`src/rtl/irq_controller_pkg.sv`:
```
// irq_controller_pkg: register map and FSM encodings shared by the interrupt controller
package irq_controller_pkg;
  localparam logic [1:0] IRQ_PENDING_ADDR = 2'd0;
  localparam logic [1:0] IRQ_MASK_ADDR    = 2'd1;
  localparam logic [1:0] IRQ_MODE_ADDR    = 2'd2;
  localparam logic [1:0] IRQ_ID_ADDR      = 2'd3;
  typedef enum logic [1:0] {
    ST_IDLE = 2'd0,
    ST_REQ  = 2'd1,
    ST_SVC  = 2'd2
  } state_t;
endpackage

```
`src/rtl/irq_sync.sv`:
```
// irq_sync: per-line flop synchroniser with a previous-sample register for edge detection
module irq_sync #(
  parameter int N_IRQ       = 8,
  parameter int SYNC_STAGES = 2
) (
  input  logic             i_clk,
  input  logic             i_rst_n,
  input  logic [N_IRQ-1:0] i_irq,
  output logic [N_IRQ-1:0] s,
  output logic [N_IRQ-1:0] p
);
  logic [N_IRQ-1:0] chain [SYNC_STAGES];
  // shift raw lines through the chain; p holds last cycle's synchronised sample
  always_ff @(posedge i_clk or negedge i_rst_n) begin
    if (!i_rst_n) begin
      for (int k = 0; k < SYNC_STAGES; k++) chain[k] <= '0;
      p <= '0;
    end else begin
      chain[0] <= i_irq;
      for (int k = 1; k < SYNC_STAGES; k++) chain[k] <= chain[k-1];
      p <= chain[SYNC_STAGES-1];
    end
  end
  assign s = chain[SYNC_STAGES-1];
endmodule

```
`src/rtl/irq_controller.sv`:
```
// irq_controller: pending/mask/mode registers, lowest-index priority and request FSM feeding cop0
module irq_controller
  import irq_controller_pkg::*;
#(
  parameter int N_IRQ       = 8,
  parameter int SYNC_STAGES = 2,
  parameter int ID_W        = 4
) (
  input  logic             i_clk,
  input  logic             i_rst_n,
  input  logic [N_IRQ-1:0] i_irq,
  input  logic             i_we,
  input  logic [1:0]       i_addr,
  input  logic [31:0]      i_wdata,
  output logic [31:0]      o_rdata,
  input  logic             i_exception_taken,
  input  logic             i_eret,
  output logic             o_external_interrupt,
  output logic [ID_W-1:0]  o_irq_id
);
  logic [N_IRQ-1:0] s, p, pending, mask, mode, pend_nxt, masked, w1c;
  logic [ID_W-1:0]  pri_id, active_id;
  logic             req, wr_mask, wr_mode, unused_wdata;
  state_t           state, state_nxt;

  irq_sync #(.N_IRQ(N_IRQ), .SYNC_STAGES(SYNC_STAGES)) u_sync (
    .i_clk   (i_clk),
    .i_rst_n (i_rst_n),
    .i_irq   (i_irq),
    .s       (s),
    .p       (p)
  );

  assign unused_wdata = ^i_wdata[31:N_IRQ];
  assign wr_mask      = i_we && i_addr == IRQ_MASK_ADDR;
  assign wr_mode      = i_we && i_addr == IRQ_MODE_ADDR;
  assign w1c          = (i_we && i_addr == IRQ_PENDING_ADDR) ? i_wdata[N_IRQ-1:0] : '0;
  assign pend_nxt     = (mode & ((s & ~p) | (pending & ~w1c))) | (~mode & s);
  assign masked       = pending & mask;
  assign req          = |masked;

  // configuration and pending registers; a fresh edge beats a same-cycle W1C
  always_ff @(posedge i_clk or negedge i_rst_n) begin
    if (!i_rst_n) begin
      pending <= '0;
      mask    <= '0;
      mode    <= '0;
    end else begin
      pending <= pend_nxt;
      mask    <= wr_mask ? i_wdata[N_IRQ-1:0] : mask;
      mode    <= wr_mode ? i_wdata[N_IRQ-1:0] : mode;
    end
  end

  // lowest enabled pending index wins
  always_comb begin
    pri_id = '0;
    for (int i = N_IRQ - 1; i >= 0; i--) if (masked[i]) pri_id = ID_W'(i);
  end

  // state register and id captured when cop0 accepts the request
  always_ff @(posedge i_clk or negedge i_rst_n) begin
    if (!i_rst_n) begin
      state     <= ST_IDLE;
      active_id <= '0;
    end else begin
      state     <= state_nxt;
      active_id <= (state == ST_REQ && i_exception_taken) ? pri_id : active_id;
    end
  end

  // next state: acceptance beats eret in REQUEST; a dropped request is withdrawn
  always_comb begin
    state_nxt = state == ST_IDLE ? (req ? ST_REQ : ST_IDLE) :
                state == ST_REQ  ? (i_exception_taken ? ST_SVC : (req ? ST_REQ : ST_IDLE)) :
                state == ST_SVC  ? (i_eret ? ST_IDLE : ST_SVC) : ST_IDLE;
  end

  // request line and id view from the current state
  always_comb begin
    o_external_interrupt = state == ST_REQ;
    o_irq_id             = state == ST_REQ ? pri_id : (state == ST_SVC ? active_id : '0);
  end

  // combinational register read, PENDING as default
  always_comb begin
    o_rdata = i_addr == IRQ_MASK_ADDR ? 32'(mask) :
              i_addr == IRQ_MODE_ADDR ? 32'(mode) :
              i_addr == IRQ_ID_ADDR   ? ({state == ST_SVC, 31'd0} | 32'(active_id)) :
              32'(pending);
  end
endmodule
```
`config.mk`:
```
export PLATFORM = ihp-sg13g2
export DESIGN_NAME = irq_controller
export DESIGN_NICKNAME = d
export VERILOG_FILES = /design/src/rtl/irq_controller_pkg.sv /design/src/rtl/irq_sync.sv /design/src/rtl/irq_controller.sv
export SDC_FILE = /design/constraint.sdc
export NUM_CORES = 1
export LEC_CHECK = 0
export BUFFER_PORTS_ARGS = -buffer_cell sg13g2_buf_2
export CORE_AREA = 18 18 107 110
export CTS_CLUSTER_SIZE = 8
export DETAILED_ROUTE_END_ITERATION = 6
export DIE_AREA = 0 0 125 128
export PLACE_DENSITY = 0.85
export SLEW_MARGIN = 20
export SYNTH_ARGS = -nofsm -noshare
export SYNTH_HDL_FRONTEND = slang
export SYNTH_HIERARCHICAL = 1
export SYNTH_SLANG_ARGS = --single-unit
```
`constraint.sdc`:
```
create_clock -name i_clk -period 1.7 [get_ports i_clk]
set_clock_uncertainty 0.1 [all_clocks]
set_input_delay 0.085 -clock i_clk [delete_from_list [all_inputs] [get_ports i_clk]]
set_output_delay 0.085 -clock i_clk [all_outputs]
set_load 0.02 [all_outputs]
```
`ihp-sg13g2_excerpts/config.mk`:
```
# Excerpt of ihp-sg13g2/config.mk
# A value set with ?= is a default, which the design's own settings replace.
export DONT_USE_CELLS += \
sg13g2_lgcp_1 \
sg13g2_sighold \
sg13g2_slgcp_1 \
sg13g2_dfrbp_2
export IO_PLACER_V ?= Metal2
export IO_PLACER_H ?= Metal3
export MIN_ROUTING_LAYER    ?= Metal2
export MAX_ROUTING_LAYER    ?= Metal5
```
`ihp-sg13g2_excerpts/tech.lef`:
```
# Excerpt of ihp-sg13g2/lef/sg13g2_tech.lef
LAYER Metal1
  TYPE ROUTING ;
  DIRECTION HORIZONTAL ;
  PITCH 0.42 ;
  WIDTH 0.16 ;
END Metal1
LAYER Metal2
  TYPE ROUTING ;
  DIRECTION VERTICAL ;
  PITCH 0.48 ;
  WIDTH 0.20 ;
END Metal2
LAYER Metal3
  TYPE ROUTING ;
  DIRECTION HORIZONTAL ;
  PITCH 0.42 ;
  WIDTH 0.20 ;
END Metal3
LAYER Metal4
  TYPE ROUTING ;
  DIRECTION VERTICAL ;
  PITCH 0.48 ;
  WIDTH 0.20 ;
END Metal4
LAYER Metal5
  TYPE ROUTING ;
  DIRECTION HORIZONTAL ;
  PITCH 0.42 ;
  WIDTH 0.20 ;
END Metal5
# Excerpt of ihp-sg13g2/lef/sg13g2_stdcell.lef
SITE CoreSite
  CLASS CORE ;
  SIZE 0.48 BY 3.78 ;
END CoreSite
```
`ihp-sg13g2_excerpts/setRC.tcl`:
```
# Excerpt of ihp-sg13g2/setRC.tcl
# Resistance in kohm and capacitance in pF, per um of wire. Final timing uses extracted values instead.
set_layer_rc -layer Metal2 -resistance 2.53519E-03 -capacitance 1.69121E-04
set_layer_rc -layer Metal3 -resistance 1.54329E-03 -capacitance 1.82832E-04
set_layer_rc -layer Metal4 -resistance 6.31424E-04 -capacitance 1.66454E-04
set_layer_rc -layer Metal5 -resistance 6.84051E-04 -capacitance 8.57431E-05
set_wire_rc -signal -resistance 2.07259E-03 -capacitance 1.73072E-04
set_wire_rc -clock -resistance 2.48603E-03 -capacitance 1.44812E-04
```
`ihp-sg13g2_excerpts/cells.lib`:
```
/* An excerpt, not the whole library; the values are those that the flow read. Cells: for some kinds
   of gate, the type with the most total area after synthesis of run 1. It also covers part of the
   worst setup path after synthesis of run 1. Delay tables are given for some arcs of that path.
   Further tables are examples, with their first few index points only. Everything else is left out.
   */
/* ihp-sg13g2/lib/sg13g2_stdcell_typ_1p20V_25C.lib */
library (sg13g2_stdcell_typ_1p20V_25C) {
  delay_model : table_lookup;
  capacitive_load_unit (1,pf);
  leakage_power_unit : "1pW";
  time_unit : "1ns";
  voltage_unit : "1V";
  nom_temperature : 25;
  nom_voltage : 1.2;
  operating_conditions (sg13g2_stdcell_typ_1p20V_25C) {
    process : 1;
    temperature : 25;
    voltage : 1.2;
  }
  power_lut_template (POWER_7x7ds1) {
    variable_1 : input_transition_time;
    variable_2 : total_output_net_capacitance;
  }
  lu_table_template (TIMING_DELAY_7x7ds1) {
    variable_1 : input_net_transition;
    variable_2 : total_output_net_capacitance;
  }
  power_lut_template (passive_POWER_7x1ds1) {
    variable_1 : input_transition_time;
  }
  cell (sg13g2_buf_1) {
    area : 7.2576;
    cell_leakage_power : 110.317;
    pin (X) {
      direction : "output";
      function : "A";
    }
    pin (A) {
      direction : "input";
      capacitance : 0.00226339;
      rise_capacitance : 0.00229273;
      fall_capacitance : 0.00223405;
    }
  }
  cell (sg13g2_dfrbpq_1) {
    area : 48.9888;
    cell_leakage_power : 510.516;
    pin (Q) {
      direction : "output";
      function : "IQ";
    }
    pin (CLK) {
      direction : "input";
      capacitance : 0.00276968;
      rise_capacitance : 0.00296935;
      fall_capacitance : 0.00253673;
      internal_power () {
        rise_power (passive_POWER_7x1ds1) {
          index_1 ("0.0186, 0.0966");
          values ( \
            "0.0110468, 0.0106605" \
          );
        }
      }
    }
    pin (D) {
      direction : "input";
      capacitance : 0.00141962;
      rise_capacitance : 0.00140953;
      fall_capacitance : 0.00142972;
    }
    pin (RESET_B) {
      direction : "input";
      capacitance : 0.00508666;
      rise_capacitance : 0.00509659;
      fall_capacitance : 0.00507838;
    }
    ff (IQ,IQN) {
      clear : "RESET_B'";
      clocked_on : "CLK";
      next_state : "D";
    }
  }
  cell (sg13g2_mux2_1) {
    area : 18.144;
    cell_leakage_power : 246.339;
    pin (X) {
      direction : "output";
      function : "(!S*A0)+(S*A1)";
      internal_power () {
        related_pin : "S";
        rise_power (POWER_7x7ds1) {
          index_1 ("0.0186, 0.0966");
          index_2 ("0.001, 0.0234");
          values ( \
            "0.00907677, 0.00945737", \
            "0.00898543, 0.00934673" \
          );
        }
      }
    }
    pin (A0) {
      direction : "input";
      capacitance : 0.00278055;
      rise_capacitance : 0.00282301;
      fall_capacitance : 0.00273808;
    }
    pin (A1) {
      direction : "input";
      capacitance : 0.00288461;
      rise_capacitance : 0.0029269;
      fall_capacitance : 0.00284232;
    }
    pin (S) {
      direction : "input";
      capacitance : 0.00505031;
      rise_capacitance : 0.00509659;
      fall_capacitance : 0.00500403;
    }
  }
  cell (sg13g2_nand2_1) {
    area : 7.2576;
    cell_leakage_power : 81.2456;
    pin (Y) {
      direction : "output";
      function : "!(A*B)";
    }
    pin (A) {
      direction : "input";
      capacitance : 0.00288593;
      rise_capacitance : 0.00292764;
      fall_capacitance : 0.00284422;
    }
    pin (B) {
      direction : "input";
      capacitance : 0.00297812;
      rise_capacitance : 0.00309603;
      fall_capacitance : 0.0028602;
    }
  }
  cell (sg13g2_nor2b_2) {
    area : 12.7008;
    pin (Y) {
      direction : "output";
      function : "!(A+!B_N)";
      timing () {
        related_pin : "B_N";
        timing_sense : positive_unate;
        timing_type : combinational;
        cell_rise (TIMING_DELAY_7x7ds1) {
          index_1 ("0.0186, 0.0966, 0.174, 0.3294, 0.6408, 1.263, 2.5074");
          index_2 ("0.001, 0.0468, 0.078, 0.1296, 0.216, 0.36, 0.6");
          values ( \
            "0.0785573, 0.213982, 0.30378, 0.452294, 0.700361, 1.11411, 1.80351", \
            "0.116584, 0.252127, 0.34221, 0.490906, 0.739416, 1.15316, 1.84362", \
            "0.14183, 0.278166, 0.368214, 0.51686, 0.765546, 1.17908, 1.86885", \
            "0.178896, 0.316831, 0.406917, 0.555457, 0.803968, 1.21797, 1.90772", \
            "0.230183, 0.372619, 0.462722, 0.611102, 0.859727, 1.27363, 1.96328", \
            "0.299348, 0.451771, 0.541562, 0.690273, 0.938432, 1.35275, 2.04218", \
            "0.39223, 0.563752, 0.653312, 0.801278, 1.05065, 1.46385, 2.15312" \
          );
        }
      }
    }
    pin (A) {
      direction : "input";
      capacitance : 0.00567165;
      rise_capacitance : 0.00582798;
      fall_capacitance : 0.00551533;
    }
    pin (B_N) {
      direction : "input";
      capacitance : 0.00268047;
      rise_capacitance : 0.00272502;
      fall_capacitance : 0.00263592;
    }
  }
  cell (sg13g2_o21ai_1) {
    area : 9.072;
    pin (Y) {
      direction : "output";
      function : "!((A1+A2)*B1)";
      timing () {
        related_pin : "A1";
        timing_sense : negative_unate;
        timing_type : combinational;
        cell_rise (TIMING_DELAY_7x7ds1) {
          index_1 ("0.0186, 0.0966, 0.174, 0.3294, 0.6408, 1.263, 2.5074");
          index_2 ("0.001, 0.0234, 0.039, 0.0648, 0.108, 0.18, 0.3");
          values ( \
            "0.0668415, 0.223627, 0.330984, 0.508018, 0.804765, 1.29807, 2.12143", \
            "0.0953483, 0.256032, 0.363672, 0.540956, 0.837477, 1.33134, 2.15476", \
            "0.113884, 0.283765, 0.391799, 0.569293, 0.86581, 1.36012, 2.18272", \
            "0.14018, 0.334521, 0.447091, 0.626565, 0.923634, 1.41808, 2.24234", \
            "0.177062, 0.419033, 0.545726, 0.737104, 1.04045, 1.5361, 2.35958", \
            "0.230108, 0.545586, 0.69841, 0.92049, 1.25197, 1.76604, 2.59242", \
            "0.311662, 0.729801, 0.929623, 1.20332, 1.59581, 2.17108, 3.04503" \
          );
        }
      }
    }
    pin (A1) {
      direction : "input";
      capacitance : 0.00337155;
      rise_capacitance : 0.00346418;
      fall_capacitance : 0.00327892;
    }
    pin (A2) {
      direction : "input";
      capacitance : 0.0033406;
      rise_capacitance : 0.00352754;
      fall_capacitance : 0.00315366;
    }
    pin (B1) {
      direction : "input";
      capacitance : 0.00320963;
      rise_capacitance : 0.00329962;
      fall_capacitance : 0.00311964;
    }
  }
}
```
# The excerpt's cells in the synthesized netlist of run 1

Instances and area:

| library cell                  | number | area (um2) |
|---|---|---|
| dfrbpq_1                      | 53     | 2,596.4 |
| mux2_1                        | 16     | 290.3 |
| nand2_1                       | 36     | 261.3 |
| buf_1                         | 33     | 239.5 |
| o21ai_1                       | 12     | 108.9 |
| nor2b_2                       | 2      | 25.4 |
| types not in the excerpt (17) | 57     | 685.5 |
| all cells                     | 209    | 4,207.3 |

# Slew, load and delay along the worst setup path after synthesis of run 1

Ideal clock, no wire load.

Kind: reg2out
Clock arrival at the launching flip-flop: 0.0000 ns

Arcs:

| library cell | arc      | edges        | input transition (ns) | fanout | output load (pF) | arc delay (ns) |
|---|---|---|---|---|---|---|
| dfrbpq_1     | CLK -> Q | rise -> rise | 0.0000                | 3      | 0.0087           | 0.1698 |
| nor2b_2      | B_N -> Y | rise -> rise | 0.0467                | 6      | 0.0350           | 0.1928 |
| nand2_1      | B -> Y   | rise -> fall | 0.1608                | 2      | 0.0066           | 0.1012 |
| o21ai_1      | A1 -> Y  | fall -> rise | 0.0659                | 1      | 0.0200           | 0.2191 |

Arrival: 0.6829 ns
Data required time: 1.5150 ns
Setup slack: 0.8321 ns

==> metrics.txt, run 1 <==
# TYPE chip_impl_metric gauge
chip_impl_info{name="outcome",value="finished clean"} 1
chip_impl_metric{name="routabilityCongestion",unit=""} 0.533
chip_impl_metric{name="clock_tree.buffer_depth",unit=""} 2
chip_impl_info{name="standard_cell_with_the_maximum_stage_delay_on_the_critical_path",value="dfrbpq_1"} 1
chip_impl_metric{name="postSynthRegisterBits",unit=""} 53
chip_impl_metric{name="final_util",unit="%"} 61.7
chip_impl_info{name="cp_endpoint_kind",value="output port"} 1
chip_impl_metric{name="detailroute.via_count",unit=""} 1567
chip_impl_metric{name="cp_data_arrival_time",unit="ns"} 0.98
chip_impl_metric{name="peakVddDrop",unit="mV"} 3.48
chip_impl_metric{name="crit_required",unit="ns"} 1.51
chip_impl_metric{name="grt_max_degree",unit=""} 9
chip_impl_info{name="start_point_of_the_critical_path",value="pending[6]$_DFF_PN0_"} 1
chip_impl_metric{name="core",unit="um^2"} 8010
chip_impl_metric{name="pleak",unit="uW"} 0.224
chip_impl_metric{name="place.detailed.instances",unit=""} 243
chip_impl_metric{name="post_synthesis_cell_type_count",unit=""} 23
chip_impl_info{name="crit_family",value="flip-flops"} 1
chip_impl_metric{name="finalSetupTns",unit="ns"} 0
chip_impl_metric{name="width_of_the_die",unit="um"} 125
chip_impl_metric{name="detailedRoute.firstIterationViolations",unit=""} 116
chip_impl_metric{name="postLayoutSetupSlackWorst",unit="ns"} 0.532
chip_impl_metric{name="timing.max_cap.violations",unit=""} 0
chip_impl_metric{name="timing.final.max_slew_violations",unit=""} 0
chip_impl_metric{name="whs_path_depth",unit=""} 0
chip_impl_info{name="final_common_cell",value="dfrbpq_1"} 1
chip_impl_metric{name="crit_fanout",unit=""} 4
chip_impl_metric{name="ios",unit=""} 84
chip_impl_info{name="rsz0062_at_grt",value="false"} 1
chip_impl_metric{name="htree_num_levels",unit=""} 3
chip_impl_info{name="setup_crit_path_kind",value="flop to output port"} 1
chip_impl_metric{name="period_share",unit="%"} 68.7
chip_impl_metric{name="final_nets",unit=""} 320
chip_impl_metric{name="power_density",unit="nW/um^2"} 595
chip_impl_metric{name="cts_post_setup_buffers_inserted",unit=""} 0
chip_impl_metric{name="die-height",unit="um"} 128
chip_impl_info{name="tritoncts",value="built"} 1
chip_impl_metric{name="routed_via_density",unit=""} 5.72
chip_impl_metric{name="grtUsageTotal",unit="%"} 6.21
chip_impl_metric{name="worst_slew_pin_slew",unit="ns"} 0.562
chip_impl_info{name="r2r-end",value="active_id[0]$_DFFE_PN0P_"} 1
chip_impl_metric{name="flow.area_growth_from_synthesis",unit="%"} 17.4
chip_impl_metric{name="grt_pass1_vias",unit=""} 1681
chip_impl_info{name="hold_class",value="flop to flop"} 1
chip_impl_metric{name="tritoncts.num_buffers",unit=""} 9
chip_impl_info{name="final_cell_mix",value="53 x dfrbpq_1, 36 x nand2_1, 35 x buf_2, 24 x tielo, 19 x dlygate4sd3_1"} 1
chip_impl_metric{name="hpwlAfterDp",unit="mm"} 5.23
chip_impl_metric{name="grt_overflow",unit=""} 0
chip_impl_metric{name="nWellTaps",unit=""} 0
chip_impl_metric{name="numPortBuffers",unit=""} 35
chip_impl_metric{name="seq_area_frac_synth",unit="%"} 61.7
chip_impl_metric{name="timing.final.setup_violations",unit=""} 0
chip_impl_info{name="timing.critical_path.from_type",value="flop"} 1
chip_impl_metric{name="wirelength",unit="mm"} 6.91
chip_impl_info{name="min-delay-start",value="u_sync/chain[8]$_DFF_PN0_"} 1
chip_impl_metric{name="cts_sinks",unit=""} 53
chip_impl_metric{name="ctsHoldBuffers",unit=""} 19
chip_impl_metric{name="antenna_found_initial",unit=""} 0
chip_impl_info{name="reg2reg_from",value="state[0]$_DFF_PN0_"} 1
chip_impl_info{name="clock-root-buffer",value="buf_4"} 1
chip_impl_metric{name="path_clk_slew",unit="ns"} 0.05
chip_impl_metric{name="max_clock_freq",unit="GHz"} 0.856
chip_impl_metric{name="post_synth_inst_count",unit=""} 209
chip_impl_metric{name="netlist_area",unit="um^2"} 4210
chip_impl_metric{name="cell_count_of_the_worst_reg_to_reg_path",unit=""} 4
chip_impl_metric{name="internal_reg_to_reg_setup_slack",unit="ns"} 0.82
chip_impl_metric{name="fp.dieArea",unit="um^2"} 16000
chip_impl_info{name="hold-path-endpoint",value="u_sync/s[0]$_DFF_PN0_"} 1
chip_impl_metric{name="detail_route.first_pass.iterations",unit=""} 4
chip_impl_metric{name="drt_drc_violations_left",unit=""} 0
chip_impl_metric{name="fin_hold_ws",unit="ns"} 0.0951
chip_impl_metric{name="place_ws",unit="ns"} 0.526
chip_impl_metric{name="crit_buf_inv",unit=""} 1
chip_impl_metric{name="antenna_cells",unit=""} 0
chip_impl_metric{name="final_hold_viol_count",unit=""} 0
chip_impl_metric{name="core.rowCount",unit=""} 24
chip_impl_metric{name="floorplan.initialDensity",unit="%"} 52.5
chip_impl_metric{name="cts_resized",unit=""} 0
chip_impl_metric{name="ys.warnings.count",unit=""} 4
chip_impl_metric{name="number_of_standard_cells_in_the_layout_taps_in_and_fillers_out",unit=""} 274
chip_impl_metric{name="pins_over_their_fanout_limit",unit=""} 0
chip_impl_metric{name="ant_nets",unit=""} 0
chip_impl_metric{name="share_of_cells_above_drive_strength_1",unit="%"} 17.5
chip_impl_metric{name="worst_path_largest_cell_delay",unit="ns"} 0.22
chip_impl_metric{name="fin_crit",unit="ns"} 1.17
chip_impl_metric{name="wire_length_of_the_first_global_routing_pass",unit="mm"} 10.9
chip_impl_metric{name="synthesis.area_per_instance",unit="um^2"} 20.1
chip_impl_metric{name="clk_latency",unit="ns"} 0.23
chip_impl_info{name="timing.critical_path.cells",value="a22oi_1 -> nand2b_1 -> and2_1 -> o21ai_1 -> buf_2"} 1
chip_impl_metric{name="slew-limit-headroom",unit="%"} 77.6
chip_impl_metric{name="post_drt_wl_per_cell",unit="um"} 25.2
[worst max path at each step]
stage                            to  slack [ns]  cells after the start
3_3_place_gp   pending[5]$_DFF_PN0_        0.54                      5
2_1_floorplan           o_irq_id[1]        0.83                      3
3_5_place_dp   pending[6]$_DFF_PN0_        0.53                      5
5_1_grt                 o_irq_id[1]        0.43                      5
4_1_cts                 o_irq_id[0]        0.52                      5
6_report                o_irq_id[1]        0.53                      5
[Yosys cell counts]
library cell,number,area share [%]
dfrbpq_1,53,62
nand2_1,36,6.2
buf_1,33,5.7
mux2_1,16,6.9
a21oi_1,14,3.0
o21ai_1,12,2.6
a21o_1,8,2.4
a22oi_1,8,2.1
nor2b_1,6,1.3
and2_1,5,1.1
mux4_1,3,2.7
buf_8,2,1.1
inv_1,2,0.26
nor2b_2,2,0.60
and3_1,1,0.30
buf_2,1,0.22
nand2_2,1,0.26
nand2b_1,1,0.22
nand3_1,1,0.22
nand3b_1,1,0.30
nand4_1,1,0.26
nor3_2,1,0.39
tielo,1,0.17
[kinds of logic after synthesis]
group / share of synthesized area (%)
compound gates: 10.1
buf+inv: 7.29
flops: 61.7
mux: 9.62
other cells: 0.173
simple gates: 11.1
[power breakdown]
part / internal [uW] / switching [uW]
Sequential: 1880 / 97.4
Clock: 201 / 258
Combinational: 241 / 263
[registers in the layout, indices dropped and copies added (netlist names)]
register,cells
active_id,3
u_sync/p,8
u_sync/s,8
state,2
u_sync/chain,8
mode,8
pending,8
mask,8
[worst reg2reg max path, stage delays in order (launching register included)]
cell and delay, ns:
dfrbpq_1 0.20, nor2b_2 0.16, nand2_1 0.16, nand2_1 0.07, a22oi_1 0.06
[layer usage]
| layer | up-vias | routed length (um) | track usage (%) |
|---|---|---|---|
| Metal4 | 0 | 242 | 0 |
| Metal3 | 47 | 3020 | 9.28 |
| Metal2 | 679 | 3650 | 16.6 |
| Metal1 | 841 | - | - |
| Metal5 | - | 0 | 0 |
[through the flow]
step / area, um^2 / total power, uW
floorplan: 4370 / 2310
global placement: 4480 / 2450
detailed placement: 4480 / 2480
CTS: 4940 / 2960
global route: 4940 / 3070
finish: 4940 / 2940
[area by class of cell]
| type | count | area [um^2] |
|---|---|---|
| flip-flops and latches | 53 | 2600 |
| tie cells | 24 | 174 |
| clock inverters | 3 | 16.3 |
| multi-input cells | 117 | 1300 |
| inverters | 2 | 10.9 |
| repair buffers | 66 | 715 |
| clock buffers | 9 | 131 |
| fillers | 400 | 3070 |
Note: power is estimated with default switching activity, not from simulation.
==> inputs of run 2 (changes only) <==
- CORE_AREA: 18 18 107 110 -> 18 18 110 113
- DIE_AREA: 0 0 125 128 -> 0 0 128 131
- PLACE_DENSITY: 0.85 -> 0.81
- clock period: 1.7 -> 1.1 ns (I/O delays scaled with it)
==> run 2 against run 1 <==
  * The flow now finishes with violations (setup timing)
  * Routed wire length is 4.9% higher
  * Clock-buffer cell count unchanged
  * Die area grew 4.8%
  * Sequential power increased by 56%
  * Hold slack got worse by 0.020 ns
  * Cell count is 13% higher
  * Largest power group unchanged
  * Highest routed layer unchanged
==> metrics.txt, run 2 (synthesis results as in run 1) <==
# TYPE chip_impl_metric gauge
chip_impl_info{name="outcome",value="finished with violations"} 1
chip_impl_info{name="violations",value="setup timing"} 1
chip_impl_metric{name="numPortBuffers",unit=""} 35
chip_impl_info{name="cp_common_cell",value="a22oi_1"} 1
chip_impl_metric{name="routabilityCongestion",unit=""} 0.521
chip_impl_metric{name="nWellTaps",unit=""} 0
chip_impl_metric{name="slew-limit-headroom",unit="%"} 78.3
chip_impl_metric{name="hpwlAfterDp",unit="mm"} 5.11
chip_impl_metric{name="wire_length_of_the_first_global_routing_pass",unit="mm"} 11.2
chip_impl_info{name="tritoncts",value="built"} 1
chip_impl_metric{name="worst_slew_pin_slew",unit="ns"} 0.544
chip_impl_metric{name="cp_data_arrival_time",unit="ns"} 1.00
chip_impl_metric{name="fp.dieArea",unit="um^2"} 16800
chip_impl_metric{name="core",unit="um^2"} 8320
chip_impl_info{name="standard_cell_with_the_maximum_stage_delay_on_the_critical_path",value="dfrbpq_2"} 1
chip_impl_metric{name="antenna_found_initial",unit=""} 0
chip_impl_metric{name="final_hold_viol_count",unit=""} 0
chip_impl_metric{name="postLayoutSetupSlackWorst",unit="ns"} -0.0599
chip_impl_info{name="cp_endpoint_kind",value="output port"} 1
chip_impl_metric{name="power_density",unit="nW/um^2"} 900
chip_impl_metric{name="pins_over_their_fanout_limit",unit=""} 0
chip_impl_metric{name="clock_tree.buffer_depth",unit=""} 2
chip_impl_info{name="timing.critical_path.cells",value="buf_1 -> and2_1 -> a22oi_1 -> a22oi_1 -> o21ai_1 -> buf_2"} 1
chip_impl_info{name="crit_family",value="compound AO/OA/AOI/OAI gates"} 1
chip_impl_metric{name="place_ws",unit="ns"} -0.00326
chip_impl_metric{name="grt_pass1_vias",unit=""} 1738
chip_impl_metric{name="period_share",unit="%"} 105
chip_impl_metric{name="flow.area_growth_from_synthesis",unit="%"} 25.2
chip_impl_metric{name="timing.max_cap.violations",unit=""} 0
chip_impl_metric{name="max_clock_freq",unit="GHz"} 0.862
chip_impl_metric{name="grt_max_degree",unit=""} 9
chip_impl_metric{name="timing.final.setup_violations",unit=""} 3
chip_impl_metric{name="path_clk_slew",unit="ns"} 0.05
chip_impl_metric{name="timing.final.max_slew_violations",unit=""} 0
chip_impl_metric{name="fin_hold_ws",unit="ns"} 0.0755
chip_impl_metric{name="sw_frac_of_total",unit="%"} 21.3
chip_impl_metric{name="wirelength",unit="mm"} 7.24
chip_impl_metric{name="routed_via_density",unit=""} 5.43
chip_impl_metric{name="cts_sinks",unit=""} 53
chip_impl_metric{name="power.clock.fraction",unit="%"} 14.7
chip_impl_info{name="reg2reg_from",value="mask[7]$_DFFE_PN0P_"} 1
chip_impl_metric{name="ios",unit=""} 84
chip_impl_metric{name="tritoncts.num_buffers",unit=""} 9
chip_impl_info{name="hold_class",value="input port to flop"} 1
chip_impl_metric{name="pleak",unit="uW"} 0.231
chip_impl_info{name="min-delay-start",value="i_addr[0]"} 1
chip_impl_info{name="clock-root-buffer",value="buf_4"} 1
chip_impl_metric{name="die-height",unit="um"} 131
chip_impl_metric{name="antenna_cells",unit=""} 0
chip_impl_metric{name="detail_route.first_pass.iterations",unit=""} 4
chip_impl_metric{name="crit_buf_inv",unit=""} 2
chip_impl_metric{name="clk_latency",unit="ns"} 0.23
chip_impl_metric{name="peakVddDrop",unit="mV"} 7.85
chip_impl_metric{name="width_of_the_die",unit="um"} 128
chip_impl_metric{name="crit_required",unit="ns"} 0.94
chip_impl_info{name="start_point_of_the_critical_path",value="mask[4]$_DFFE_PN0P_"} 1
chip_impl_metric{name="detailedRoute.firstIterationViolations",unit=""} 112
chip_impl_metric{name="share_of_cells_above_drive_strength_1",unit="%"} 23.9
chip_impl_metric{name="ant_nets",unit=""} 0
chip_impl_metric{name="htree_num_levels",unit=""} 3
chip_impl_metric{name="drt_drc_violations_left",unit=""} 0
chip_impl_metric{name="worst_path_largest_cell_delay",unit="ns"} 0.20
chip_impl_metric{name="intPower",unit="uW"} 3730
chip_impl_info{name="setup_crit_path_kind",value="flop to output port"} 1
chip_impl_metric{name="core.rowCount",unit=""} 24
chip_impl_metric{name="floorplan.initialDensity",unit="%"} 50.6
chip_impl_metric{name="grt_overflow",unit=""} 0
chip_impl_metric{name="post_drt_wl_per_cell",unit="um"} 23.4
chip_impl_metric{name="detailroute.via_count",unit=""} 1682
chip_impl_info{name="final_cell_mix",value="41 x buf_2, 41 x buf_1, 38 x dfrbpq_1, 34 x nand2_1, 24 x tielo"} 1
chip_impl_metric{name="sequentialPowerShare",unit="%"} 65.1
chip_impl_info{name="rsz0062_at_grt",value="true"} 1
chip_impl_metric{name="total_switching_power",unit="uW"} 1010
chip_impl_metric{name="grtUsageTotal",unit="%"} 6.14
chip_impl_metric{name="fin_crit",unit="ns"} 1.16
chip_impl_metric{name="combinationalPowerShare",unit="%"} 20.2
chip_impl_metric{name="crit_fanout",unit=""} 3
chip_impl_info{name="timing.critical_path.from_type",value="flop"} 1
chip_impl_metric{name="final_nets",unit=""} 356
## run 2: worst register-to-register path, stage delays in order (launching register included)
cell and delay, ns:
dfrbpq_2 0.21, a22oi_1 0.11, buf_1 0.10, buf_2 0.07, buf_1 0.06, buf_1 0.06, buf_1 0.07, nand4_1 0.08
and2_1 0.08
## run 2: power by group through the flow
stage	Combinational [uW]	Clock [uW]	Sequential (uW)
after global routing	1070	786	3110
after floorplan	534	0	3040
after detailed placement	738	0	3090
after global placement	726	0	3080
final	960	697	3080
after CTS	877	720	3070
## run 2: final timing paths
check	end	slack, ns	cells after the start
worst max-delay path	o_irq_id[0]	-0.06	6
min in group asynchronous	pending[1]$_DFF_PN0_	0.33	2
worst max register to register	state[0]$_DFF_PN0_	0.06	8
worst min-delay path	pending[7]$_DFF_PN0_	0.08	4
worst min register to register	u_sync/s[4]$_DFF_PN0_	0.09	0
max in group asynchronous	pending[3]$_DFF_PN0_	0.22	4
## run 2: cell type report
type / instances / area, um^2
Clock buffer: 9 / 131
Clock inverter: 3 / 16.3
Fill cell: 395 / 3050
Inverter: 2 / 10.9
Multi-Input combinational cell: 117 / 1310
Sequential cell: 53 / 2620
Tie cell: 24 / 174
Timing Repair Buffer: 102 / 1000
## run 2: stage by stage
stage / utilization [%] / total power [uW] / TNS [ns] / instances / area [um^2]
2_1_floorplan: - / 3570 / 0 / 232 / 4370
3_3_place_gp: 54.7 / 3800 / -0.0166 / 249 / 4550
3_5_place_dp: 54.7 / 3820 / -0.00390 / 249 / 4550
4_1_cts: 62.4 / 4660 / -0.0370 / 303 / 5190
5_1_grt: 63.4 / 4970 / -0.545 / 310 / 5270
6_report: 63.4 / 4740 / -0.102 / 310 / 5270
## run 2: what timing repair did
item,in CTS,in global routing
pin swaps,7,15
endpoints found under the hold margin,40,0
hold buffers,19,0
setup buffers,23,16
gates resized for setup,10,12
setup endpoints to repair,3,7
## run 2: routing by layer
layer	track usage (%)	vias up	part of all wire [%]	wire length, um
Metal3	9.56	23	43	3110
Metal5	0	-	0	0
Metal4	0	0	1.6	119
Metal1	-	914	-	-
Metal2	15.6	745	55	4010
==> inputs of run 3 (changes only) <==
- CORE_AREA: 18 18 110 113 -> 18 18 116 119
- DIE_AREA: 0 0 128 131 -> 0 0 134 137
- PLACE_DENSITY: 0.81 -> 0.72
==> run 3 against run 2 <==
  * The run still ends with setup timing unresolved
  * Clock-buffer cell count is the same
  * Core utilization shrank 8.4 points
  * Sequential cell count is the same
  * Sequential power about the same
  * Fmax is 2.8% lower
  * Critical path type unchanged
  * Largest power group unchanged
==> metrics.txt, run 3 (synthesis results as in run 1) <==
# TYPE chip_impl_metric gauge
chip_impl_metric{name="timing.max_cap.violations",unit=""} 0
chip_impl_metric{name="core.rowCount",unit=""} 26
chip_impl_metric{name="detailedRoute.firstIterationViolations",unit=""} 123
chip_impl_metric{name="internal_reg_to_reg_setup_slack",unit="ns"} 0.07
chip_impl_metric{name="fp.dieArea",unit="um^2"} 18400
chip_impl_info{name="final_cell_mix",value="45 x buf_2, 40 x dfrbpq_1, 39 x buf_1, 33 x nand2_1, 24 x tielo"} 1
chip_impl_metric{name="pins_over_their_fanout_limit",unit=""} 0
chip_impl_metric{name="fin_crit",unit="ns"} 1.19
chip_impl_metric{name="clock_tree.buffer_depth",unit=""} 2
chip_impl_metric{name="crit_required",unit="ns"} 0.94
chip_impl_info{name="final_common_cell",value="buf_2"} 1
chip_impl_metric{name="p_total",unit="uW"} 4790
chip_impl_info{name="clock-root-buffer",value="buf_4"} 1
chip_impl_info{name="timing.critical_path.from_type",value="flop"} 1
chip_impl_metric{name="floorplan.initialDensity",unit="%"} 43.9
chip_impl_metric{name="share_of_cells_above_drive_strength_1",unit="%"} 25.2
chip_impl_metric{name="antenna_found_initial",unit=""} 0
chip_impl_metric{name="cell_count_of_the_worst_reg_to_reg_path",unit=""} 6
chip_impl_metric{name="tritoncts.num_buffers",unit=""} 9
chip_impl_metric{name="grt_max_degree",unit=""} 9
chip_impl_metric{name="routed_via_density",unit=""} 5.47
chip_impl_metric{name="slew-limit-headroom",unit="%"} 76.7
chip_impl_metric{name="worst_slew_pin_slew",unit="ns"} 0.584
chip_impl_metric{name="place_ws",unit="ns"} -0.000990
chip_impl_metric{name="ios",unit=""} 84
chip_impl_info{name="hold_class",value="input port to asynchronous set/reset pin"} 1
chip_impl_info{name="setup_crit_path_kind",value="flop to output port"} 1
chip_impl_metric{name="antenna_cells",unit=""} 0
chip_impl_metric{name="width_of_the_die",unit="um"} 134
chip_impl_metric{name="wirelength",unit="mm"} 7.44
chip_impl_metric{name="cts_sinks",unit=""} 53
chip_impl_metric{name="period_share",unit="%"} 109
chip_impl_metric{name="numPortBuffers",unit=""} 35
chip_impl_metric{name="final_util",unit="%"} 54.9
chip_impl_metric{name="die-height",unit="um"} 137
chip_impl_metric{name="clk_latency",unit="ns"} 0.23
chip_impl_metric{name="nWellTaps",unit=""} 0
chip_impl_info{name="reg2reg_from",value="mask[5]$_DFFE_PN0P_"} 1
chip_impl_metric{name="pleak",unit="uW"} 0.302
chip_impl_metric{name="timing.final.setup_violations",unit=""} 3
chip_impl_info{name="violations",value="setup timing"} 1
chip_impl_metric{name="grt_overflow",unit=""} 0
chip_impl_info{name="outcome",value="finished with violations"} 1
chip_impl_metric{name="grt_pass1_vias",unit=""} 1799
chip_impl_metric{name="number_of_standard_cells_in_the_layout_taps_in_and_fillers_out",unit=""} 310
chip_impl_metric{name="cp_data_arrival_time",unit="ns"} 1.04
chip_impl_metric{name="final_hold_viol_count",unit=""} 0
chip_impl_metric{name="grtUsageTotal",unit="%"} 5.81
chip_impl_metric{name="htree_num_levels",unit=""} 3
chip_impl_metric{name="detailroute.via_count",unit=""} 1695
chip_impl_metric{name="power_density",unit="nW/um^2"} 910
chip_impl_metric{name="drt_drc_violations_left",unit=""} 0
chip_impl_metric{name="detail_route.first_pass.iterations",unit=""} 4
chip_impl_info{name="critical_path.endpoint",value="o_irq_id[1]"} 1
chip_impl_metric{name="timing.final.max_slew_violations",unit=""} 0
chip_impl_metric{name="wire_length_of_the_first_global_routing_pass",unit="mm"} 11.8
chip_impl_info{name="r2r-end",value="active_id[1]$_DFFE_PN0P_"} 1
chip_impl_metric{name="routabilityCongestion",unit=""} 0.529
chip_impl_metric{name="postLayoutSetupSlackWorst",unit="ns"} -0.0935
chip_impl_metric{name="max_clock_freq",unit="GHz"} 0.838
chip_impl_metric{name="path_clk_slew",unit="ns"} 0.05
chip_impl_metric{name="core",unit="um^2"} 9580
chip_impl_info{name="tritoncts",value="built"} 1
chip_impl_metric{name="post_drt_wl_per_cell",unit="um"} 24.0
chip_impl_metric{name="ant_nets",unit=""} 0
chip_impl_info{name="cp_endpoint_kind",value="output port"} 1
chip_impl_metric{name="crit_fanout",unit=""} 3
chip_impl_metric{name="place.detailed.instances",unit=""} 248
chip_impl_metric{name="flow.area_growth_from_synthesis",unit="%"} 25.0
chip_impl_metric{name="final_nets",unit=""} 356
chip_impl_metric{name="peakVddDrop",unit="mV"} 6.08
chip_impl_info{name="rsz0062_at_grt",value="true"} 1
chip_impl_info{name="start_point_of_the_critical_path",value="mask[5]$_DFFE_PN0P_"} 1
chip_impl_metric{name="hpwlAfterDp",unit="mm"} 5.16
==> run 3: cell count changes in the layout (fill, tap and decap cells not counted), sizes merged <==
cell         change
buf              +1
dlygate4sd3      -1
==> run 3: how the worst min path moves through the flow <==
stage	start	end	slack, ns	depth (start not counted)
after floorplan	i_irq[2]	u_sync/chain[10]$_DFF_PN0_	-0.01	0
after global placement	i_irq[7]	u_sync/chain[15]$_DFF_PN0_	0.05	1
after detailed placement	i_irq[4]	u_sync/chain[12]$_DFF_PN0_	0.05	1
after CTS	i_rst_n	u_sync/p[3]$_DFF_PN0_	0.08	2
after global routing	i_rst_n	mask[4]$_DFFE_PN0P_	0.06	2
final	i_rst_n	mask[4]$_DFFE_PN0P_	0.07	2
==> run 3: per-stage QoR <==
stage                       TNS, ns  hold slack (ns)  area [um^2]
after floorplan                   0          -0.0128         4370
after global placement            0           0.0456         4530
after detailed placement  -0.000990           0.0459         4530
after CTS                   -0.0857           0.0751         5210
after global routing         -0.465           0.0638         5260
final                        -0.175           0.0659         5260
==> run 3: what timing repair did <==
| item | 4_1_cts | 5_1_grt |
|---|---|---|
| setup buffers | 28 | 14 |
| endpoints found under the setup margin | 3 | 6 |
| pin swaps | 8 | 10 |
| hold buffers | 18 | 0 |
| endpoints found under the hold margin | 37 | 0 |
| cloned | 0 | 0 |
| gates resized for setup | 15 | 8 |
==> run 3: cell type report <==
class                   count  area [um^2]
fillers                   533         4320
flip-flops and latches     53         2620
multi-input cells         117         1320
repair buffers            102          985
tie cells                  24          174
clock buffers               9          131
clock inverters             3         16.3
inverters                   2         10.9
==> run 3: where the power goes <==
part | internal (uW) | switching (uW) | total (uW)
clock | 310 | 405 | 715
sequential | 2930 | 151 | 3080
combinational | 496 | 494 | 990
==> run 3: routing by layer <==
layer	wire (um)	share of wire, %	GRT usage, %	vias to the layer above
Metal3	3220	43	8.83	49
Metal1	-	-	-	907
Metal5	0	0	0	-
Metal2	3990	54	14.7	739
Metal4	232	3.1	0.324	0
==> run 3: worst max-delay path, cell delays in order, from the launching register on <==
cell and delay, ns:
dfrbpq_2 0.20, a22oi_1 0.14, nand2b_1 0.10, and2_2 0.11
o21ai_1 0.12, buf_2 0.13
